This design was run with modified .lib files in place of the original ASAP7 PDK's. Gate delays, capacitances and power were changed (see the excerpt below), so these are not the results of the original ASAP7. The PDK's .lef, .gds and wire RC files are unchanged.

===== src/rtl/mult_pkg.sv =====
// mult_pkg: shared types and helpers for the seq_mult_n multiplier.
//   mult_state_e : controller states (idle, operand load, shift-add, done)
//   mult_sign_t  : captured signedness and operand sign flags
//   cnt_width()  : iteration counter width for a given operand width
package mult_pkg;

   typedef enum logic [1:0] {
      StIdle,
      StLoad,
      StCalc,
      StDone
   } mult_state_e;

   typedef struct packed {
      logic is_signed;
      logic sign_a;
      logic sign_b;
   } mult_sign_t;

   // Must be able to hold the value DW.
   function automatic int unsigned cnt_width(input int unsigned dw);
      return $clog2(dw) + 1;
   endfunction

endpackage


===== src/rtl/mult_negate.sv =====
// mult_negate: combinational two's-complement negate with enable.
//   en_i  : 1 = output the negation of val_i, 0 = pass val_i through
//   val_i : W-bit input value
//   val_o : W-bit result
module mult_negate #(
   parameter int unsigned W = 8
) (
   input  logic         en_i,
   input  logic [W-1:0] val_i,
   output logic [W-1:0] val_o
);

   always_comb begin
      val_o = val_i;
      if (en_i) begin
         val_o = ~val_i + W'(1);
      end
   end

endmodule


===== src/rtl/seq_mult_n.sv =====
// seq_mult_n: sequential shift-add multiplier, signed or unsigned per request.
// Operands are reduced to magnitudes, multiplied with one shift-add step per
// cycle, and the result is negated when the operand signs differ.
//   i_clk, i_rst   : clock, synchronous active-high reset
//   i_start        : request, sampled only when idle
//   i_signed       : 1 = two's-complement operands, 0 = unsigned
//   i_multiplicand : operand A (DW bits)
//   i_multiplier   : operand B (DW bits)
//   o_busy         : high in every state except idle
//   o_ready        : one-cycle pulse, o_product valid
//   o_product      : 2*DW-bit result, held until the next o_ready
// Optional build macro SEQ_MULT_EARLY_TERM_EN: leave the shift-add loop as soon
// as the remaining multiplier bits are all zero.
module seq_mult_n
   import mult_pkg::*;
#(
   parameter int unsigned DW = 8
) (
   input  logic            i_clk,
   input  logic            i_rst,
   input  logic            i_start,
   input  logic            i_signed,
   input  logic [DW-1:0]   i_multiplicand,
   input  logic [DW-1:0]   i_multiplier,
   output logic            o_busy,
   output logic            o_ready,
   output logic [2*DW-1:0] o_product
);

   localparam int unsigned CW = cnt_width(DW);

   mult_state_e     state_q, state_d;
   mult_sign_t      sign_q, sign_d;
   logic [2*DW-1:0] mcand_q, mcand_d;
   logic [DW-1:0]   mplier_q, mplier_d;
   logic [2*DW-1:0] acc_q, acc_d;
   logic [CW-1:0]   cnt_q, cnt_d;
   logic [2*DW-1:0] product_q, product_d;

   logic            neg_a_en, neg_b_en;
   logic [DW-1:0]   mag_a, mag_b;
   logic [2*DW-1:0] acc_sum, prod_signed;
   logic [DW-1:0]   mplier_shift;
   logic            last_iter;

   assign neg_a_en     = sign_q.is_signed & mcand_q[DW-1];
   assign neg_b_en     = sign_q.is_signed & mplier_q[DW-1];
   assign acc_sum      = acc_q + (mplier_q[0] ? mcand_q : '0);
   assign mplier_shift = mplier_q >> 1;

   // Magnitude of -2^(DW-1) is 2^(DW-1): still fits as DW-bit unsigned.
   mult_negate #(.W(DW)) u_mag_a (
      .en_i  (neg_a_en),
      .val_i (mcand_q[DW-1:0]),
      .val_o (mag_a)
   );

   mult_negate #(.W(DW)) u_mag_b (
      .en_i  (neg_b_en),
      .val_i (mplier_q),
      .val_o (mag_b)
   );

   // Applied to the final accumulator value so the product register is
   // already correct when DONE is entered.
   mult_negate #(.W(2*DW)) u_prod (
      .en_i  (sign_q.sign_a ^ sign_q.sign_b),
      .val_i (acc_sum),
      .val_o (prod_signed)
   );

   always_comb begin
      last_iter = (cnt_q == CW'(DW - 1));
`ifdef SEQ_MULT_EARLY_TERM_EN
      last_iter = last_iter | (mplier_shift == '0);
`endif
   end

   always_comb begin
      state_d   = state_q;
      sign_d    = sign_q;
      mcand_d   = mcand_q;
      mplier_d  = mplier_q;
      acc_d     = acc_q;
      cnt_d     = cnt_q;
      product_d = product_q;

      unique case (state_q)
         StIdle: begin
            if (i_start) begin
               mcand_d          = {{DW{1'b0}}, i_multiplicand};
               mplier_d         = i_multiplier;
               sign_d.is_signed = i_signed;
               sign_d.sign_a    = 1'b0;
               sign_d.sign_b    = 1'b0;
               state_d          = StLoad;
            end
         end
         StLoad: begin
            mcand_d       = {{DW{1'b0}}, mag_a};
            mplier_d      = mag_b;
            sign_d.sign_a = neg_a_en;
            sign_d.sign_b = neg_b_en;
            acc_d         = '0;
            cnt_d         = '0;
            state_d       = StCalc;
         end
         StCalc: begin
            acc_d    = acc_sum;
            mcand_d  = mcand_q << 1;
            mplier_d = mplier_shift;
            cnt_d    = cnt_q + CW'(1);
            if (last_iter) begin
               product_d = prod_signed;
               state_d   = StDone;
            end
         end
         StDone: begin
            state_d = StIdle;
         end
         default: begin
            state_d = StIdle;
         end
      endcase
   end

   always_ff @(posedge i_clk) begin
      if (i_rst) begin
         state_q   <= StIdle;
         sign_q    <= '0;
         mcand_q   <= '0;
         mplier_q  <= '0;
         acc_q     <= '0;
         cnt_q     <= '0;
         product_q <= '0;
      end else begin
         state_q   <= state_d;
         sign_q    <= sign_d;
         mcand_q   <= mcand_d;
         mplier_q  <= mplier_d;
         acc_q     <= acc_d;
         cnt_q     <= cnt_d;
         product_q <= product_d;
      end
   end

   assign o_busy    = (state_q != StIdle);
   assign o_ready   = (state_q == StDone);
   assign o_product = product_q;

endmodule


===== config.mk =====
export PLATFORM = asap7
export DESIGN_NAME = seq_mult_n
export DESIGN_NICKNAME = d
export VERILOG_FILES = /design/src/rtl/mult_pkg.sv /design/src/rtl/mult_negate.sv /design/src/rtl/seq_mult_n.sv
export SDC_FILE = /design/constraint.sdc
export NUM_CORES = 1
export LEC_CHECK = 0
export ABC_AREA = 1
export BUFFER_PORTS_ARGS = -buffer_cell BUFx2_ASAP7_75t_R
export CORE_MARGIN = 1.2
export CORE_UTILIZATION = 55
export CORNER = TC
export DETAILED_ROUTE_END_ITERATION = 16
export PLACE_DENSITY_LB_ADDON = 0.05
export SLEW_MARGIN = 0
export SYNTH_ARGS = -nofsm -noshare
export SYNTH_HDL_FRONTEND = slang
export SYNTH_SLANG_ARGS = --single-unit
export TC_NLDM_LIB_FILES = /design/modified/asap7sc7p5t_AO_RVT_TT_nldm_211120.lib /design/modified/asap7sc7p5t_INVBUF_RVT_TT_nldm_220122.lib /design/modified/asap7sc7p5t_OA_RVT_TT_nldm_211120.lib /design/modified/asap7sc7p5t_SIMPLE_RVT_TT_nldm_211120.lib /design/modified/asap7sc7p5t_SEQ_RVT_TT_nldm_220123.lib
export TNS_END_PERCENT = 20

===== constraint.sdc =====
# times in ps, capacitances in fF
create_clock -name i_clk -period 720 [get_ports i_clk]
set_input_delay 144 -clock i_clk [delete_from_list [all_inputs] [get_ports i_clk]]
set_output_delay 144 -clock i_clk [all_outputs]
set_load 5 [all_outputs]

===== asap7_excerpts/config.mk =====
# Excerpt of asap7/config.mk
# The design's config.mk overrides what is set with ?=.
export DONT_USE_CELLS          = *x1p*_ASAP7* *xp*_ASAP7*
export DONT_USE_CELLS          += SDF* ICG*
export IO_PLACER_H             ?= M4
export IO_PLACER_V             ?= M5
export PLACE_DENSITY ?= 0.60
export MIN_ROUTING_LAYER       ?= M2
export MIN_CLK_ROUTING_LAYER   ?= M4
export MAX_ROUTING_LAYER       ?= M7

===== asap7_excerpts/tech.lef =====
# Excerpt of asap7/lef/asap7_tech_1x_201209.lef
LAYER M2
  TYPE ROUTING ;
  DIRECTION HORIZONTAL ;
  WIDTH 0.018 ;
  PITCH 0.045 0.036 ;
END M2
LAYER M3
  TYPE ROUTING ;
  DIRECTION VERTICAL ;
  PITCH 0.036 ;
  WIDTH 0.018 ;
END M3
LAYER M4
  TYPE ROUTING ;
  DIRECTION HORIZONTAL ;
  PITCH 0.048 ;
  WIDTH 0.024 ;
END M4
LAYER M5
  TYPE ROUTING ;
  DIRECTION VERTICAL ;
  PITCH 0.048 ;
  WIDTH 0.024 ;
END M5
LAYER M6
  TYPE ROUTING ;
  DIRECTION HORIZONTAL ;
  PITCH 0.064 ;
  WIDTH 0.032 ;
END M6
LAYER M7
  TYPE ROUTING ;
  DIRECTION VERTICAL ;
  PITCH 0.064 ;
  WIDTH 0.032 ;
  TYPE ROUTING ;
  DIRECTION VERTICAL ;
END M7
# Excerpt of asap7/lef/asap7sc7p5t_28_R_1x_220121a.lef
SITE asap7sc7p5t
  CLASS CORE ;
  SIZE 0.054 BY 0.270 ;
END asap7sc7p5t

===== asap7_excerpts/setRC.tcl =====
# Excerpt of asap7/setRC.tcl
# kohm/um and fF/um, for estimates until the routed wires are extracted.
set_layer_rc -layer M2 -resistance 4.62311E-02 -capacitance 1.84542E-01
set_layer_rc -layer M3 -resistance 3.63251E-02 -capacitance 1.53955E-01
set_layer_rc -layer M4 -resistance 2.03083E-02 -capacitance 1.89434E-01
set_layer_rc -layer M5 -resistance 1.93005E-02 -capacitance 1.71593E-01
set_layer_rc -layer M6 -resistance 1.18619E-02 -capacitance 1.76146E-01
set_layer_rc -layer M7 -resistance 1.25311E-02 -capacitance 1.47030E-01
set_wire_rc -signal -resistance 3.23151E-02 -capacitance 1.73323E-01
set_wire_rc -clock -resistance 5.13971E-02 -capacitance 1.44549E-01

===== asap7_excerpts/modified/cells.lib =====
/* Modified .lib (not the original ASAP7 values) */
/* Excerpt of the modified library that the flow read. Cells: for some kinds of gate, the type with
   the most total area after synthesis (run 1). Some cells of the worst setup path after layout (run
   1) are included. Delay tables are given for some arcs of that path, cut to the rows and columns
   near its slews and loads. Of an arc's conditions, only those that set its delay on the path are
   kept. The other tables are samples, cut to their first index points. Units and nominal
   conditions, the same in each file, are given once. Everything else is left out. */
/* /design/modified/asap7sc7p5t_AO_RVT_TT_nldm_211120.lib (modified) */
library (asap7sc7p5t_AO_RVT_TT_nldm_211120) {
  delay_model : table_lookup;
  capacitive_load_unit (1,ff);
  leakage_power_unit : "1pW";
  time_unit : "1ps";
  voltage_unit : "1V";
  nom_voltage : 0.7;
  lu_table_template (delay_template_7x7_x1) {
    variable_1 : input_net_transition;
    variable_2 : total_output_net_capacitance;
  }
  cell (AO21x1_ASAP7_75t_R) {
    area : 0.08748;
    leakage_power () {
      value : 80.0798;
    }
    pin (Y) {
      direction : output;
      function : "(A1 * A2) + (B)";
    }
    pin (A1) {
      direction : input;
      capacitance : 0.583826;
    }
    pin (A2) {
      direction : input;
      capacitance : 0.598521;
    }
    pin (B) {
      direction : input;
      capacitance : 0.599274;
    }
  }
  cell (AOI21x1_ASAP7_75t_R) {
    area : 0.11664;
    pin (Y) {
      direction : output;
      function : "(!A1 * !B) + (!A2 * !B)";
      timing () {
        related_pin : "B";
        timing_sense : negative_unate;
        timing_type : combinational;
        when : "(A1 * !A2)";
        cell_fall (delay_template_7x7_x1) {
          index_1 ("10, 20, 40");
          index_2 ("0.72, 1.44, 2.88");
          values ( \
            "12.0801, 14.8057, 20.2121", \
            "15.6989, 19.314, 25.1081", \
            "20.5839, 25.6637, 33.5805" \
          );
        }
      }
    }
    pin (A1) {
      direction : input;
      capacitance : 1.16815;
    }
    pin (A2) {
      direction : input;
      capacitance : 1.01145;
    }
    pin (B) {
      direction : input;
      capacitance : 1.19109;
    }
  }
}
/* /design/modified/asap7sc7p5t_INVBUF_RVT_TT_nldm_220122.lib (modified) */
library (asap7sc7p5t_INVBUF_RVT_TT_nldm_211120) {
  lu_table_template (delay_template_7x7_x1) {
    variable_1 : input_net_transition;
    variable_2 : total_output_net_capacitance;
  }
  cell (BUFx2_ASAP7_75t_R) {
    area : 0.0729;
    leakage_power () {
      value : 85.9484;
    }
    pin (Y) {
      direction : output;
      function : "A";
      timing () {
        related_pin : "A";
        timing_sense : positive_unate;
        timing_type : combinational;
        cell_rise (delay_template_7x7_x1) {
          index_1 ("5, 10");
          index_2 ("1.44, 2.88");
          values ( \
            "18.5102, 22.1343", \
            "20.4533, 24.0012" \
          );
        }
      }
    }
    pin (A) {
      direction : input;
      capacitance : 0.464823;
    }
  }
  cell (INVx1_ASAP7_75t_R) {
    area : 0.04374;
    leakage_power () {
      value : 23.533;
    }
    pin (Y) {
      direction : output;
      function : "!A";
    }
    pin (A) {
      direction : input;
      capacitance : 0.638526;
    }
  }
  cell (INVx2_ASAP7_75t_R) {
    area : 0.05832;
    pin (Y) {
      direction : output;
      function : "!A";
      timing () {
        related_pin : "A";
        timing_sense : negative_unate;
        timing_type : combinational;
        cell_rise (delay_template_7x7_x1) {
          index_1 ("20, 40");
          index_2 ("1.44, 2.88");
          values ( \
            "15.0562, 20.1541", \
            "20.2217, 27.3136" \
          );
        }
      }
    }
    pin (A) {
      direction : input;
      capacitance : 1.22859;
    }
  }
}
/* /design/modified/asap7sc7p5t_OA_RVT_TT_nldm_211120.lib (modified) */
library (asap7sc7p5t_OA_RVT_TT_nldm_211120) {
  lu_table_template (delay_template_7x7_x1) {
    variable_1 : input_net_transition;
    variable_2 : total_output_net_capacitance;
  }
  power_lut_template (power_template_7x7_x1) {
    variable_1 : input_transition_time;
    variable_2 : total_output_net_capacitance;
  }
  cell (OAI21x1_ASAP7_75t_R) {
    area : 0.11664;
    leakage_power () {
      value : 98.0595;
    }
    pin (Y) {
      direction : output;
      function : "(!A1 * !A2) + (!B)";
      timing () {
        related_pin : "B";
        timing_sense : negative_unate;
        timing_type : combinational;
        when : "(!A1 * A2)";
        cell_rise (delay_template_7x7_x1) {
          index_1 ("40, 80");
          index_2 ("1.44, 2.88");
          values ( \
            "18.1939, 23.666", \
            "24.5174, 32.0856" \
          );
        }
      }
      internal_power () {
        related_pin : "B";
        when : "(!A1 * A2)";
        rise_power (power_template_7x7_x1) {
          index_1 ("5, 10");
          index_2 ("0.72, 1.44");
          values ( \
            "0.21081, 0.213074", \
            "0.204669, 0.20877" \
          );
        }
      }
    }
    pin (A1) {
      direction : input;
      capacitance : 1.346;
    }
    pin (A2) {
      direction : input;
      capacitance : 1.15252;
    }
    pin (B) {
      direction : input;
      capacitance : 1.51333;
    }
  }
}
/* /design/modified/asap7sc7p5t_SIMPLE_RVT_TT_nldm_211120.lib (modified) */
library (asap7sc7p5t_SIMPLE_RVT_TT_nldm_211120) {
  lu_table_template (delay_template_7x7_x1) {
    variable_1 : input_net_transition;
    variable_2 : total_output_net_capacitance;
  }
  power_lut_template (power_template_7x7_x1) {
    variable_1 : input_transition_time;
    variable_2 : total_output_net_capacitance;
  }
  cell (AND2x2_ASAP7_75t_R) {
    area : 0.08748;
    leakage_power () {
      value : 86.8759;
    }
    pin (Y) {
      direction : output;
      function : "(A * B)";
      timing () {
        related_pin : "A";
        timing_sense : positive_unate;
        timing_type : combinational;
        cell_rise (delay_template_7x7_x1) {
          index_1 ("5, 10");
          index_2 ("1.44, 2.88, 5.76");
          values ( \
            "21.78, 25.7962, 32.774", \
            "23.1376, 27.1417, 34.1464" \
          );
        }
      }
      internal_power () {
        related_pin : "B";
        rise_power (power_template_7x7_x1) {
          index_1 ("5, 10, 20");
          index_2 ("1.44, 2.88");
          values ( \
            "0.14358, 0.15008", \
            "0.140806, 0.147235", \
            "0.135811, 0.139542" \
          );
        }
      }
    }
    pin (A) {
      direction : input;
      capacitance : 0.449493;
    }
    pin (B) {
      direction : input;
      capacitance : 0.489479;
    }
  }
  cell (FAx1_ASAP7_75t_R) {
    area : 0.20412;
    leakage_power () {
      value : 146.41;
    }
    pin (CON) {
      direction : output;
      function : "(!A * !B) + (!A * !CI) + (!B * !CI)";
      timing () {
        related_pin : "B";
        timing_sense : negative_unate;
        timing_type : combinational;
        when : "(A * !CI)";
        cell_fall (delay_template_7x7_x1) {
          index_1 ("20, 40, 80");
          index_2 ("0.72, 1.44, 2.88, 5.76");
          values ( \
            "28.2511, 34.1918, 45.8127, 68.6223", \
            "36.0769, 42.8515, 54.6926, 77.7005", \
            "46.9615, 56.0549, 71.3472, 96.4979" \
          );
        }
      }
    }
    pin (SN) {
      direction : output;
      function : "(A * B * !CI) + (A * !B * CI) + (!A * B * CI) + (!A * !B * !CI)";
    }
    pin (A) {
      direction : input;
      capacitance : 2.00966;
    }
    pin (B) {
      direction : input;
      capacitance : 2.19638;
    }
    pin (CI) {
      direction : input;
      capacitance : 1.64391;
    }
  }
  cell (NAND2x1_ASAP7_75t_R) {
    area : 0.08748;
    leakage_power () {
      value : 71.1637;
    }
    pin (Y) {
      direction : output;
      function : "(!A) + (!B)";
    }
    pin (A) {
      direction : input;
      capacitance : 0.821852;
    }
    pin (B) {
      direction : input;
      capacitance : 0.821975;
    }
  }
  cell (NAND3x2_ASAP7_75t_R) {
    area : 0.2916;
    pin (Y) {
      direction : output;
      function : "(!A) + (!B) + (!C)";
      timing () {
        related_pin : "B";
        timing_sense : negative_unate;
        timing_type : combinational;
        cell_rise (delay_template_7x7_x1) {
          index_1 ("10, 20, 40");
          index_2 ("1.44, 2.88, 5.76");
          values ( \
            "19.485, 23.6768, 31.8654", \
            "24.3452, 28.6297, 36.7371", \
            "32.6455, 38.0444, 46.9606" \
          );
        }
      }
    }
    pin (A) {
      direction : input;
      capacitance : 2.19439;
    }
    pin (B) {
      direction : input;
      capacitance : 2.14503;
    }
    pin (C) {
      direction : input;
      capacitance : 1.97928;
    }
  }
  cell (NOR2x1_ASAP7_75t_R) {
    area : 0.08748;
    leakage_power () {
      value : 53.3408;
    }
    pin (Y) {
      direction : output;
      function : "(!A * !B)";
    }
    pin (A) {
      direction : input;
      capacitance : 0.931265;
    }
    pin (B) {
      direction : input;
      capacitance : 0.945977;
    }
  }
  cell (NOR2x2_ASAP7_75t_R) {
    area : 0.1458;
    pin (Y) {
      direction : output;
      function : "(!A * !B)";
      timing () {
        related_pin : "B";
        timing_sense : negative_unate;
        timing_type : combinational;
        cell_fall (delay_template_7x7_x1) {
          index_1 ("40, 80");
          index_2 ("1.44, 2.88, 5.76, 11.52");
          values ( \
            "20.1977, 25.8614, 34.5091, 47.9558", \
            "26.6666, 34.249, 46.2218, 64.0424" \
          );
        }
      }
    }
    pin (A) {
      direction : input;
      capacitance : 1.79563;
    }
    pin (B) {
      direction : input;
      capacitance : 1.90727;
    }
  }
  cell (OR2x2_ASAP7_75t_R) {
    area : 0.08748;
    pin (Y) {
      direction : output;
      function : "(A) + (B)";
      timing () {
        related_pin : "A";
        timing_sense : positive_unate;
        timing_type : combinational;
        cell_rise (delay_template_7x7_x1) {
          index_1 ("40, 80, 160, 320");
          index_2 ("1.44, 2.88");
          values ( \
            "36.4053, 40.5754", \
            "46.4265, 50.7402", \
            "60.1736, 64.8475", \
            "78.7681, 84.0011" \
          );
        }
      }
    }
    pin (A) {
      direction : input;
      capacitance : 0.547254;
    }
    pin (B) {
      direction : input;
      capacitance : 0.562425;
    }
  }
  cell (OR3x1_ASAP7_75t_R) {
    area : 0.08748;
    leakage_power () {
      value : 85.9443;
    }
    pin (Y) {
      direction : output;
      function : "(A) + (B) + (C)";
    }
    pin (A) {
      direction : input;
      capacitance : 0.63883;
    }
    pin (B) {
      direction : input;
      capacitance : 0.597307;
    }
    pin (C) {
      direction : input;
      capacitance : 0.597616;
    }
  }
  cell (XOR2x1_ASAP7_75t_R) {
    area : 0.17496;
    pin (Y) {
      direction : output;
      function : "(A * !B) + (!A * B)";
      timing () {
        related_pin : "A";
        timing_sense : positive_unate;
        timing_type : combinational;
        when : "!B";
        cell_rise (delay_template_7x7_x1) {
          index_1 ("20, 40, 80");
          index_2 ("0.72, 1.44");
          values ( \
            "39.5842, 45.0618", \
            "47.9468, 53.419", \
            "59.338, 64.7715" \
          );
        }
      }
    }
    pin (A) {
      direction : input;
      capacitance : 1.54938;
    }
    pin (B) {
      direction : input;
      capacitance : 1.55303;
    }
  }
  cell (XOR2x2_ASAP7_75t_R) {
    area : 0.16038;
    leakage_power () {
      value : 143.577;
    }
    pin (Y) {
      direction : output;
      function : "(A * !B) + (!A * B)";
    }
    pin (A) {
      direction : input;
      capacitance : 0.939254;
    }
    pin (B) {
      direction : input;
      capacitance : 0.991472;
    }
  }
}
/* /design/modified/asap7sc7p5t_SEQ_RVT_TT_nldm_220123.lib (modified) */
library (asap7sc7p5t_SEQ_RVT_TT_nldm_220123) {
  lu_table_template (delay_template_7x7) {
    variable_1 : input_net_transition;
    variable_2 : total_output_net_capacitance;
  }
  power_lut_template (passive_power_template_7x1) {
    variable_1 : input_transition_time;
  }
  cell (DFFHQNx1_ASAP7_75t_R) {
    area : 0.2916;
    leakage_power () {
      value : 114.868;
    }
    pin (QN) {
      direction : output;
      function : "IQN";
      timing () {
        related_pin : "CLK";
        timing_sense : non_unate;
        timing_type : rising_edge;
        cell_rise (delay_template_7x7) {
          index_1 ("10, 20, 40");
          index_2 ("5.76, 11.52, 23.04");
          values ( \
            "75.4809, 99.3521, 145.456", \
            "78.7734, 102.644, 148.753", \
            "84.2319, 108.116, 154.209" \
          );
        }
      }
    }
    pin (CLK) {
      direction : input;
      capacitance : 0.370294;
      internal_power () {
        when : "(!D * !QN)";
        fall_power (passive_power_template_7x1) {
          index_1 ("5, 10, 20");
          values ( \
            "0.327087, 0.325131, 0.321768" \
          );
        }
      }
    }
    pin (D) {
      direction : input;
      capacitance : 0.435881;
    }
    ff (IQN,IQNN) {
      clocked_on : "CLK";
      next_state : "!D";
    }
  }
}

(results with the modified .lib)
## Word level (Yosys, flattened, before mapping)

Cells that the tools add are included.

- Add/sub/neg operators: 5
- Eq/ne operators: 8
- Multiplexer cells: 15
- Bitwise gates (word level): 6
- Reductions and logical operators: 12

Operators by type and width:

| kind | count |
|---|---|
| 16-bit 2-to-1 mux | 3 |
| 16-bit case mux with 3 select lines | 1 |
| 16-bit case mux with 2 select lines | 1 |
| 8-bit 2-to-1 mux | 3 |
| 8-bit case mux with 3 select lines | 1 |
| 16-bit by 1-bit adder with 16-bit output, second input constant | 1 |
| 16-bit adder | 1 |
| 8-bit by 1-bit adder with 8-bit output, second input constant | 2 |
| 16-bit inverter | 1 |
| 8-bit inverter | 2 |
| 2-bit AND reduction | 5 |
| 2-bit != test, second input constant | 4 |
| 2-bit case mux with 4 select lines | 1 |
| 4-bit case mux with 2 select lines | 1 |
| 2-bit 2-to-1 mux | 3 |
| 3-bit AND reduction | 2 |
| 2-bit nonzero test | 3 |
| 4-bit by 1-bit adder with 4-bit output, second input constant | 1 |
| 2-bit equality test, second input constant | 2 |
| 4-bit by 3-bit equality test with 1-bit output, second input constant | 1 |
| 2-bit case mux with 2 select lines | 1 |
| 3-bit nonzero test | 1 |
| 1-bit bitwise AND | 2 |
| 2-bit by 1-bit equality test with 1-bit output, second input constant | 1 |
| 2 further kinds | 2 |

- Register bits: 65
- Bits of input ports: 20
- Output and inout bits: 18
- Logic and storage cells: 56

## Logic depth before layout (Yosys ltp)

Gate-level depths: netlist (run 1).

- Depth after elaboration: 5
- Gate-level depth with buffers: 18

## Cells and area by module

Synthesis (run 1) repeated with hierarchy kept, for this count alone.

- Cells, all modules: 739
- Area, all modules: 82.902 sq um

Modules (own cells, without submodules):

| module | times used | cells each | area each (sq um) |
|---|---|---|---|
| seq_mult_n | 1 | 560 | 65.143 |
| mult_negate (u_prod) | 1 | 97 | 9.914 |
| mult_negate (u_mag_a ...) | 2 | 41 | 3.922 |

## Worst setup path before layout (run 1)

Ideal clock, no wire load.

- Path type: register to register
- From: register mplier_q[0]
- To: register product_q[15], in the netlist o_product[15]
- Library setup time: 20.2 ps
- Data arrival time: 556.4 ps
- Path slack: 143.4 ps
- Stages on the path, launching flop included: 17
- Path buffers: 2
- Path through: DFFHQNx1 -> BUFx12f -> BUFx12f -> NOR3x2 -> INVx1 -> FAx1 -> OR2x2 -> AOI21x1 -> OAI21x1 -> NOR2x2 -> AND3x1 -> NAND3x1 -> OAI21x1 -> NAND2x2 -> OAI21x1 -> OAI21x1 -> INVx2

- Longest elaborated chain between the ends: 5

RTL lines:

| element | RTL line | text |
|---|---|---|
| from (decl) | seq_mult_n.sv:35 | `logic [DW-1:0] mplier_q, mplier_d;` |
| from (signal assigned) | seq_mult_n.sv:140 | `mplier_q <= mplier_d;` |
| 16-bit 2-to-1 mux (*) | seq_mult_n.sv:48 | `assign acc_sum = acc_q + (mplier_q[0] ? mcand_q : '0);` |
| 16-bit adder (*) | seq_mult_n.sv:48 |  |
| 16-bit inverter | mult_negate.sv:16 | `val_o = ~val_i + W'(1);` |
| 16-bit by 1-bit adder with 16-bit output | mult_negate.sv:16 |  |
| 16-bit 2-to-1 mux (*) | mult_negate.sv:15 | `if (en_i) begin` |
| to (signal assigned) | seq_mult_n.sv:143 | `product_q <= product_d;` |
| to (decl) | seq_mult_n.sv:38 | `logic [2*DW-1:0] product_q, product_d;` |

Mark *: on every way between the ends. The rest lies on a longest branch, timed or not.
A chain may end at the register's enable or synchronous reset.

## Worst setup path after layout (run 1)

- From: register mplier_q[0]
- To: register product_q[9], in the netlist o_product[9]

Same word-level chain as after synthesis.

## Cells and area after synthesis (run 1), for the excerpt's cell types

Instances and area:

| library cell | count | area of all instances (sq um) |
|---|---|---|
| DFFHQNx1 | 65 | 18.954 |
| OAI21x1 | 50 | 5.832 |
| AND2x2 | 59 | 5.161 |
| INVx1 | 109 | 4.768 |
| NOR2x1 | 44 | 3.849 |
| NAND2x1 | 41 | 3.587 |
| AO21x1 | 39 | 3.412 |
| NOR2x2 | 14 | 2.041 |
| BUFx2 | 24 | 1.750 |
| XOR2x2 | 10 | 1.604 |
| AOI21x1 | 12 | 1.400 |
| OR3x1 | 16 | 1.400 |
| INVx2 | 11 | 0.642 |
| NAND3x2 | 2 | 0.583 |
| OR2x2 | 5 | 0.437 |
| XOR2x1 | 2 | 0.350 |
| FAx1 | 1 | 0.204 |
| other types (24) | 152 | 19.260 |
| all cells | 656 | 75.233 |

## Slew, load and delay along the final worst setup path (run 1)

Extracted parasitics: loads include the wires, and delays are computed at the effective capacitance, not at the whole load.

- Path type: register to register
- Clock arrival at the launching flip-flop: 65.7 ps

Arcs:

| library cell | arc | edges | input wire delay (ps) | slew at the input (ps) | load (fF) | cell delay (ps) | output arrival (ps) |
|---|---|---|---|---|---|---|---|
| DFFHQNx1 | CLK -> QN | rise -> rise | 0.0 | 21.5 | 12.01 | 104.3 | 170.0 |
| NOR3x2 | C -> Y | rise -> fall | 1.7 | 119.3 | 2.91 | 55.2 | 226.9 |
| INVx1 | A -> Y | fall -> rise | 0.3 | 53.4 | 2.23 | 37.9 | 265.0 |
| FAx1 | B -> CON | rise -> fall | 0.1 | 44.9 | 2.77 | 55.8 | 320.8 |
| FAx1 | CON -> SN | fall -> rise | 0.0 | 70.1 | 2.07 | 54.1 | 375.0 |
| OR2x2 | A -> Y | rise -> rise | 0.2 | 99.8 | 2.16 | 52.0 | 427.1 |
| AOI21x1 | B -> Y | rise -> fall | 0.2 | 20.3 | 2.66 | 24.3 | 451.6 |
| OAI21x1 | B -> Y | fall -> rise | 0.2 | 46.5 | 2.86 | 24.9 | 476.6 |
| NOR2x2 | B -> Y | rise -> fall | 0.2 | 41.2 | 4.60 | 31.1 | 507.9 |
| NAND3x2 | B -> Y | fall -> rise | 0.5 | 35.2 | 2.10 | 33.0 | 541.4 |
| OAI21x1 | A2 -> Y | rise -> fall | 0.1 | 35.4 | 3.56 | 25.3 | 566.9 |
| NAND2x1 | B -> Y | fall -> rise | 0.2 | 60.7 | 1.65 | 38.3 | 605.4 |
| XOR2x1 | A -> Y | rise -> rise | 0.1 | 42.0 | 1.42 | 53.8 | 659.3 |
| OAI21x1 | A2 -> Y | rise -> fall | 0.2 | 44.6 | 1.26 | 18.4 | 677.9 |
| INVx2 | A -> Y | fall -> rise | 0.1 | 34.4 | 0.50 | 14.5 | 692.4 |

- Data arrival time: 692.5 ps
- Required time: 774.6 ps
- Path slack: 82.1 ps

(results with the modified .lib)
==> results of run 1 <==
==> worst min path at each step <==
stage,start,end,cells past startpoint
finish,o_product[1]$_SDFFE_PP0P_,o_product[1]$_SDFFE_PP0P_,2
CTS,o_product[1]$_SDFFE_PP0P_,o_product[1]$_SDFFE_PP0P_,2
floorplan,o_product[1]$_SDFFE_PP0P_,o_product[1]$_SDFFE_PP0P_,2
global route,o_product[1]$_SDFFE_PP0P_,o_product[1]$_SDFFE_PP0P_,2
global placement,o_product[1]$_SDFFE_PP0P_,o_product[1]$_SDFFE_PP0P_,2
detailed placement,o_product[1]$_SDFFE_PP0P_,o_product[1]$_SDFFE_PP0P_,2
==> power by group through the flow <==
stage	combinational, mW	sequential (mW)	clock [mW]
2_1_floorplan	0.0798	0.0744	0
3_3_place_gp	0.0786	0.0803	0
3_5_place_dp	0.0791	0.0805	0
4_1_cts	0.0795	0.0779	0.0794
5_1_grt	0.0834	0.0785	0.0828
6_report	0.0795	0.0780	0.0785
==> cell usage after synthesis, types with 4 or more instances <==
| cell | n | area, um2 |
|---|---|---|
| INVx1 | 109 | 4.768 |
| DFFHQNx1 | 65 | 18.95 |
| AND2x2 | 59 | 5.161 |
| OAI21x1 | 50 | 5.832 |
| NOR2x1 | 44 | 3.849 |
| NAND2x1 | 41 | 3.587 |
| AO21x1 | 39 | 3.412 |
| OA21x2 | 33 | 3.368 |
| BUFx2 | 24 | 1.750 |
| AND3x1 | 19 | 1.662 |
| OR3x1 | 16 | 1.400 |
| AO32x1 | 14 | 1.633 |
| NOR2x2 | 14 | 2.041 |
| OA211x2 | 13 | 1.516 |
| AOI21x1 | 12 | 1.400 |
| NAND2x2 | 12 | 1.750 |
| INVx2 | 11 | 0.6415 |
| XOR2x2 | 10 | 1.604 |
| AO22x1 | 9 | 1.181 |
| NAND3x1 | 8 | 1.283 |
| AND3x4 | 6 | 1.225 |
| AO221x1 | 5 | 0.7290 |
| AOI221x1 | 5 | 1.021 |
| OR2x2 | 5 | 0.4374 |
| INVx3 | 4 | 0.2916 |
==> through the flow <==
stage / util, % / power [mW] / instances
after global routing: 60.51 / 0.2446 / 765
after detailed placement: 59.14 / 0.1596 / 750
after floorplan: - / 0.1542 / 656
final: 60.51 / 0.2360 / 765
after CTS: 60.51 / 0.2368 / 765
after global placement: 59.14 / 0.1589 / 750
==> worst max-delay path, cell delays in order (launching register included) <==
cell,delay (ps)
DFFHQNx1,104
NOR3x2,55
INVx1,38
FAx1,110
OR2x2,52
AOI21x1,24
OAI21x1,25
NOR2x2,31
NAND3x2,33
OAI21x1,25
NAND2x1,38
XOR2x1,54
OAI21x1,18
INVx2,14
==> area by class of cell <==
type,count,share of cell area (%)
Multi-Input combinational cell,434,59.50
Sequential cell,65,23.79
Inverter,125,7.357
Timing Repair Buffer,42,4.008
Tap cell,84,3.075
Clock buffer,14,2.196
Clock inverter,1,0.07321
==> routing by layer <==
metal  track usage (%)  share of wire [%]  vias up  routed length (um)
M7                   0                  0        -                   0
M6                   0                  0        0                   0
M5               2.253                2.2        0                  30
M4               2.600                8.1       27                 110
M3               17.50                 49      187                 661
M2               19.61                 41     2865                 557
M1                   -                  -     2162                   -
==> state kept, by name, summed over array words and instances (netlist names) <==
register / count
sign_q: 3
mcand_q: 16
o_product: 16
cnt_q: 4
state_q: 2
acc_q: 16
mplier_q: 8
==> layout by cell type, fill, tap and decap left out, drive strengths merged <==
cell type	instances
NAND2	53
AND3	27
FA	1
AND4	2
BUF	56
AO22	9
AOI21	12
AO32	14
OA21	33
DFFHQN	65
NAND3	10
OR3	16
INV	126
NOR2	58
AND2	62
AO221	5
AOI221	5
OAI22	1
XOR2	12
OAI21	50
OR2	5
OA211	13
NOR3	4
AO21	40
AOI22	1
XNOR2	1
==> logic make-up after synthesis <==
group | synth area share, %
compound gates | 27.23
xor+xnor | 2.810
fa+ha+maj | 0.2713
buf+inv | 11.80
flops | 25.19
simple gates | 32.69
==> results.json, run 1 <==
{
  "p_seq_share_pct": 33.0,
  "num_vias": 5241,
  "crit_type": "flop to flop",
  "cap_violations": 0,
  "first_pass_iters": 4,
  "stdcell_area_um2": 79.67,
  "comb_power_share_pct": 33.7,
  "clock_latency_ps": 66,
  "grt_pass1_vias": 4957,
  "cp-end-kind": "flop",
  "syn-num-nets": 677,
  "crit_fanout": 11,
  "clock_path_buffers": 2,
  "period_minus_slack_ps": 637.9,
  "hold_viol_final": 0,
  "ys_seq_area_share_pct": 25.19,
  "rsz0062_at_grt": "false",
  "cellLeakagePower_nw": 48.00,
  "crit_path_end": "o_product[9]$_SDFFE_PP0P_",
  "die_x_um": 14.10,
  "fmax_mhz": 1568,
  "die_height_um": 14.10,
  "post_drt_wl_per_cell_um": 1.778,
  "grt_max_degree": 51,
  "post-place-ws_ps": 80.01,
  "synth_flop_cell": "DFFHQNx1",
  "vias_per_cell": 6.851,
  "clockPowerShare_pct": 33.3,
  "p_int_mw": 0.1414,
  "slew_viol_final": 0,
  "grt-ovfl-total": 0,
  "grt_use_total_pct": 8.656,
  "portBuffers": 37,
  "ctsHoldBuffers": 0,
  "avgSynthCellArea_um2": 0.1147,
  "synthArstFlopShare_pct": 0,
  "status": "finished clean",
  "reg2reg_from": "mplier_q[0]$_SDFFE_PP0P_",
  "tritoncts": "built",
  "cts_buffers": 9,
  "nFillCells": 747,
  "yosysWarnings": 1,
  "start_kind": "flop",
  "cts_resized": 0,
  "seqCellArea_um2": 18.95,
  "multi_input_area_um2": 47.40,
  "num_io_pins": 38,
  "netSwitchingFraction_pct": 40.07,
  "clock_tree.htree_level_count": 3,
  "drt_iter0_markers": 113,
  "required_ps": 775,
  "fin_skew_ps": 4.380,
  "period_share_pct": 88.60,
  "worstMarginPinSlew_ps": 247.6,
  "fin_ws_ps": 82.09,
  "cts_setup_buffers": 0,
  "rows": 42,
  "syn_area_um2": 75.23,
  "drive_gt1_share_pct": 34.65,
  "slew_headroom_pct": 22.63,
  "vdd_drop_max_mv": 1.384,
  "fin_nets": 698,
  "switching_power_mw": 0.09454,
  "core_um2": 131.7,
  "reg2reg_setup_slack_ps": 82,
  "grt_pass1_wl_um": 2237,
  "initial_core_util_pct": 57.14,
  "hpwl_um": 1032,
  "r2r_cells": 13,
  "routed_wl_um": 1360,
  "drc": 0,
  "r2r_end": "o_product[9]$_SDFFE_PP0P_",
  "diodes": 0,
  "ant_nets": 0,
  "place_area_um2": 77.86,
  "setup_tns_ps": 0,
  "whs_ps": 75.59,
  "syn_inst": 656,
  "ys_ff_latch": 65,
  "clk_pin_slew_ps": 22,
  "crit_start": "mplier_q[0]$_SDFFE_PP0P_",
  "holdCritPathClass": "flop to flop",
  "yosysUniqueCellTypes": 41,
  "cts.sinks": 65,
  "arrival_ps": 692,
  "setup_violations": 0,
  "p_per_area_nw_per_um2": 2962,
  "die_area_um2": 198.7,
  "place.gp.congestion": 0.5731,
  "areaGrowthSynthToFinish_pct": 5.891,
  "cts_root_buf": "BUFx4"
}
No activity file was read; power rests on OpenSTA's default activity.
==> inputs of run 2 (changes only) <==
--- a/config.mk
+++ b/config.mk
@@ -7,7 +7,7 @@
 export LEC_CHECK = 0
 export ABC_AREA = 1
 export BUFFER_PORTS_ARGS = -buffer_cell BUFx2_ASAP7_75t_R
-export CORE_MARGIN = 1.2
+export CORE_MARGIN = 1
 export CORE_UTILIZATION = 55
 export CORNER = TC
 export DETAILED_ROUTE_END_ITERATION = 16
==> constraint.sdc (replaced) <==
# times in ps, capacitances in fF
create_clock -name i_clk -period 740 [get_ports i_clk]
set_input_delay 148 -clock i_clk [delete_from_list [all_inputs] [get_ports i_clk]]
set_output_delay 148 -clock i_clk [all_outputs]
set_load 5 [all_outputs]
(results with the modified .lib)
==> run 2 against run 1 <==
Setup slack improved by 23 ps. Final cell count rose by 0.13%. Total power is 1.4% higher.
==> results.json, run 2 (synthesis results as in run 1) <==
{
  "rsz0062_at_grt": "false",
  "period_minus_slack_ps": 635.1,
  "whs_ps": 75.19,
  "slew_headroom_pct": 24.12,
  "required_ps": 793,
  "fin_util_pct": 58.97,
  "die_height_um": 13.70,
  "areaGrowthSynthToFinish_pct": 6.143,
  "portBuffers": 37,
  "first_pass_iters": 3,
  "rows": 43,
  "p_seq_share_pct": 31.7,
  "grt_max_degree": 51,
  "post-place-ws_ps": 105.6,
  "worstPathCellList": "NOR3x2 -> INVx1 -> FAx1 -> OR2x2 -> AOI21x1 -> OAI21x1 -> NOR2x2 -> NAND3x2 -> OAI21x1 -> NAND2x1 -> XOR2x1 -> OAI21x1 -> INVx2",
  "p_int_mw": 0.1454,
  "num_io_pins": 38,
  "initial_core_util_pct": 55.56,
  "dp_cells": 750,
  "worstMarginPinSlew_ps": 242.8,
  "hold_viol_final": 0,
  "clock_tree.htree_level_count": 3,
  "clk_pin_slew_ps": 22,
  "grt_pass1_wl_um": 2281,
  "core_um2": 135.4,
  "crit_fanout": 10,
  "cts_buffers": 9,
  "start_kind": "flop",
  "p_per_area_nw_per_um2": 2996,
  "setup_violations": 0,
  "slowest_stage": "FAx1",
  "post_drt_wl_per_cell_um": 1.773,
  "period_share_pct": 85.83,
  "max_stage_delay_ps": 111,
  "status": "finished clean",
  "fin_skew_ps": 4.709,
  "cp-end-kind": "flop",
  "cellLeakagePower_nw": 48.10,
  "setup_tns_ps": 0,
  "ant_nets": 0,
  "fin_ws_ps": 104.9,
  "grt_use_total_pct": 9.211,
  "nFillCells": 771,
  "r2r_cells": 13,
  "cts_setup_buffers": 0,
  "holdCritPathClass": "flop to flop",
  "grt_pass1_vias": 4994,
  "drive_gt1_share_pct": 34.56,
  "place_area_um2": 77.74,
  "clock_path_buffers": 2,
  "fmax_mhz": 1574,
  "diodes": 0,
  "stdcell_area_um2": 79.85,
  "tritoncts": "built",
  "finalPower_mw": 0.2392,
  "clockPowerShare_pct": 36.2,
  "ctsHoldBuffers": 0,
  "cts_resized": 0,
  "place.gp.congestion": 0.5620,
  "vdd_drop_max_mv": 1.432,
  "switching_power_mw": 0.09382,
  "crit_top_cell": "OAI21x1",
  "num_vias": 5229,
  "clock_latency_ps": 68,
  "die_x_um": 13.70,
  "cts_root_buf": "BUFx4",
  "final_cell_mix": "INVx1 (108), DFFHQNx1 (65), AND2x2 (59)",
  "path_buf_inv": 2,
  "multi_input_area_um2": 47.40,
  "arrival_ps": 689,
  "slew_viol_final": 0,
  "min_path_cells": 2,
  "stdcell_count": 766,
  "drt_iter0_markers": 79,
  "seqCellArea_um2": 18.95,
  "die_area_um2": 187.6,
  "netSwitchingFraction_pct": 39.22,
  "cts.sinks": 65,
  "fin_nets": 696,
  "routed_wl_um": 1358,
  "vias_per_cell": 6.826,
  "grt-ovfl-total": 0,
  "drc": 0,
  "comb_power_share_pct": 32.1,
  "cp_top_family": "simple AND/OR/NAND/NOR gates",
  "hpwl_um": 1029,
  "path_depth": 13,
  "crit_type": "flop to flop",
  "layout_commonest_cell": "INVx1",
  "cap_violations": 0
}
-- run 2: cell types whose count changed in the layout (fill, tap and decap cells not counted), sizes merged --
cell  before  now
BUF       56   54
INV      126  127
-- run 2: metal layers --
| layer | wire length [um] | GRT usage [%] | vias to the layer above |
|---|---|---|---|
| M1 | - | - | 2162 |
| M2 | 573 | 21.25 | 2820 |
| M3 | 662 | 18.40 | 221 |
| M4 | 94 | 2.373 | 26 |
| M5 | 27 | 2.759 | 0 |
| M6 | 0 | 0 | 0 |
| M7 | 0 | 0 | - |
-- run 2: area by class of cell --
type / instances / share of cell area [%]
multi-input combinational: 434 / 59.36
sequential: 65 / 23.74
inverter: 125 / 7.340
timing repair buffer: 40 / 3.779
tap: 86 / 3.140
clock buffer: 14 / 2.483
clock inverter: 2 / 0.1643
-- run 2: worst register-to-register path, stage by stage (launching register included) --
cell and delay (ps):
DFFHQNx1 102, NOR3x2 55, INVx1 38, FAx1 111, OR2x2 53, AOI21x1 24, OAI21x1 25, NOR2x2 31
NAND3x2 34, OAI21x1 26, NAND2x1 38, XOR2x1 52, OAI21x1 18, INVx2 15
-- run 2: final timing paths --
check / startpoint / end / slack (ps)
min: o_product[1]$_SDFFE_PP0P_ / o_product[1]$_SDFFE_PP0P_ / 75
max: mplier_q[0]$_SDFFE_PP0P_ / o_product[9]$_SDFFE_PP0P_ / 105
min reg2reg: o_product[1]$_SDFFE_PP0P_ / o_product[1]$_SDFFE_PP0P_ / 75
max reg2reg: mplier_q[0]$_SDFFE_PP0P_ / o_product[9]$_SDFFE_PP0P_ / 105
-- run 2: power by group through the flow --
| stage | Sequential, mW | Clock, mW | Combinational, mW |
|---|---|---|---|
| finish | 0.0758 | 0.0866 | 0.0769 |
| detailed placement | 0.0782 | 0 | 0.0767 |
| CTS | 0.0757 | 0.0877 | 0.0769 |
| floorplan | 0.0724 | 0 | 0.0776 |
| global route | 0.0764 | 0.0911 | 0.0814 |
| global placement | 0.0780 | 0 | 0.0759 |
==> inputs of run 3 (changes only) <==
--- a/config.mk
+++ b/config.mk
@@ -12,6 +12,7 @@
 export CORNER = TC
 export DETAILED_ROUTE_END_ITERATION = 16
 export PLACE_DENSITY_LB_ADDON = 0.05
+export RECOVER_POWER = 50
 export SLEW_MARGIN = 0
 export SYNTH_ARGS = -nofsm -noshare
 export SYNTH_HDL_FRONTEND = slang
(results with the modified .lib)
==> run 3 against run 2 <==
The run now ends with slew limit unresolved. First-iteration DRC count is 1.3% higher. Register-to-register slack barely moved. Clock power is essentially flat. Sequential share of layout area about the same. Utilization about the same. Non-clock buffer count did not move. Wire length is 0.22% higher. Combinational power about the same. Clock-buffer cell count unchanged.
==> results.json, run 3 (synthesis results as in run 1) <==
{
  "dp_cells": 750,
  "fin_skew_ps": 4.650,
  "clock_tree.htree_level_count": 3,
  "initial_core_util_pct": 55.56,
  "vias_per_cell": 6.845,
  "p_per_area_nw_per_um2": 2997,
  "num_io_pins": 38,
  "worstMarginPinSlew_ps": 464.1,
  "die_area_um2": 187.6,
  "routed_wl_um": 1361,
  "finalPower_mw": 0.2392,
  "grt_pass1_vias": 4994,
  "crit_type": "flop to flop",
  "clk_pin_slew_ps": 22,
  "nFillCells": 769,
  "fin_nets": 696,
  "core_um2": 135.4,
  "min_path_cells": 2,
  "hpwl_um": 1029,
  "required_ps": 794,
  "place_area_um2": 77.74,
  "r2r_cells": 13,
  "portBuffers": 37,
  "start_kind": "flop",
  "clock_latency_ps": 68,
  "m3_length_um": 661,
  "fin_ws_ps": 104.9,
  "areaGrowthSynthToFinish_pct": 6.104,
  "drc": 0,
  "clock_path_buffers": 2,
  "tritoncts": "built",
  "arrival_ps": 689,
  "stdcell_area_um2": 79.83,
  "layout_commonest_cell": "INVx1",
  "place.gp.congestion": 0.5620,
  "dr.max_layer_used": "M5",
  "ctsHoldBuffers": 0,
  "num_vias": 5243,
  "status": "finished, violations left",
  "setup_violations": 0,
  "cts_resized": 0,
  "cap_violations": 0,
  "crit_fanout": 10,
  "grt_use_total_pct": 9.211,
  "rows": 43,
  "cts.sinks": 65,
  "cellLeakagePower_nw": 48.06,
  "die_x_um": 13.70,
  "wl_m4_um": 95,
  "whs_ps": 75.19,
  "cp-end-kind": "flop",
  "slew_viol_final": 51,
  "first_pass_iters": 3,
  "diodes": 0,
  "fin_util_pct": 58.95,
  "grt-ovfl-total": 0,
  "post-place-ws_ps": 105.6,
  "violations": "slew limit",
  "slew_headroom_pct": -45.02,
  "drive_gt1_share_pct": 34.41,
  "die_height_um": 13.70,
  "drt_iter0_markers": 80,
  "cts_root_buf": "BUFx4",
  "rsz0062_at_grt": "false",
  "fmax_mhz": 1575,
  "cts_setup_buffers": 0,
  "period_share_pct": 85.82,
  "reg2reg_setup_slack_ps": 105,
  "period_minus_slack_ps": 635.1,
  "vdd_drop_max_mv": 1.434,
  "holdCritPathClass": "flop to flop",
  "wl_m2_um": 576,
  "setup_tns_ps": 0,
  "grt_pass1_wl_um": 2281,
  "stdcell_count": 766,
  "hold_viol_final": 0,
  "grt_max_degree": 51,
  "final_cell_mix": "INVx1 (109), DFFHQNx1 (65), AND2x2 (59)",
  "cts_buffers": 9,
  "post_drt_wl_per_cell_um": 1.777,
  "ant_nets": 0
}
## run 3: cell count changes in the layout (fill, tap and decap cells not counted)
cell / delta
BUFx2: +1
BUFx3: -1
INVx1: +1
INVx2: -1
## run 3: area by class of cell
class	count	area, um2	share of cell area (%)
clock inverters	2	0.1312	0.1644
clock buffers	14	1.983	2.484
multi-input cells	434	47.40	59.38
well taps	86	2.508	3.142
inverters	125	5.847	7.324
repair buffers	40	3.003	3.763
flip-flops and latches	65	18.95	23.74
## run 3: critical path, cell delays in order, from the launching register on
cell and delay [ps]:
DFFHQNx1 102, NOR3x2 54, INVx1 38, FAx1 111, OR2x2 53, AOI21x1 24, OAI21x1 25, NOR2x2 31
NAND3x2 33, OAI21x1 26, NAND2x1 38, XOR2x1 52, OAI21x1 18, INVx2 15
## run 3: layer usage
| layer | vias up | global-route usage [%] |
|---|---|---|
| M4 | 26 | 2.373 |
| M1 | 2162 | - |
| M2 | 2828 | 21.25 |
| M6 | 0 | 0 |
| M7 | - | 0 |
| M3 | 227 | 18.40 |
| M5 | 0 | 2.759 |
## run 3: final timing paths
| kind | startpoint | endpoint |
|---|---|---|
| max reg2reg | mplier_q[0]$_SDFFE_PP0P_ | o_product[9]$_SDFFE_PP0P_ |
| min | o_product[1]$_SDFFE_PP0P_ | o_product[1]$_SDFFE_PP0P_ |
| max | mplier_q[0]$_SDFFE_PP0P_ | o_product[9]$_SDFFE_PP0P_ |
| min reg2reg | o_product[1]$_SDFFE_PP0P_ | o_product[1]$_SDFFE_PP0P_ |
## run 3: where the power goes
group | total [mW] | switching, mW | internal (mW)
combinational | 0.0769 | 0.0490 | 0.0278
sequential | 0.0758 | 0.0106 | 0.0651
clock | 0.0866 | 0.0343 | 0.0523
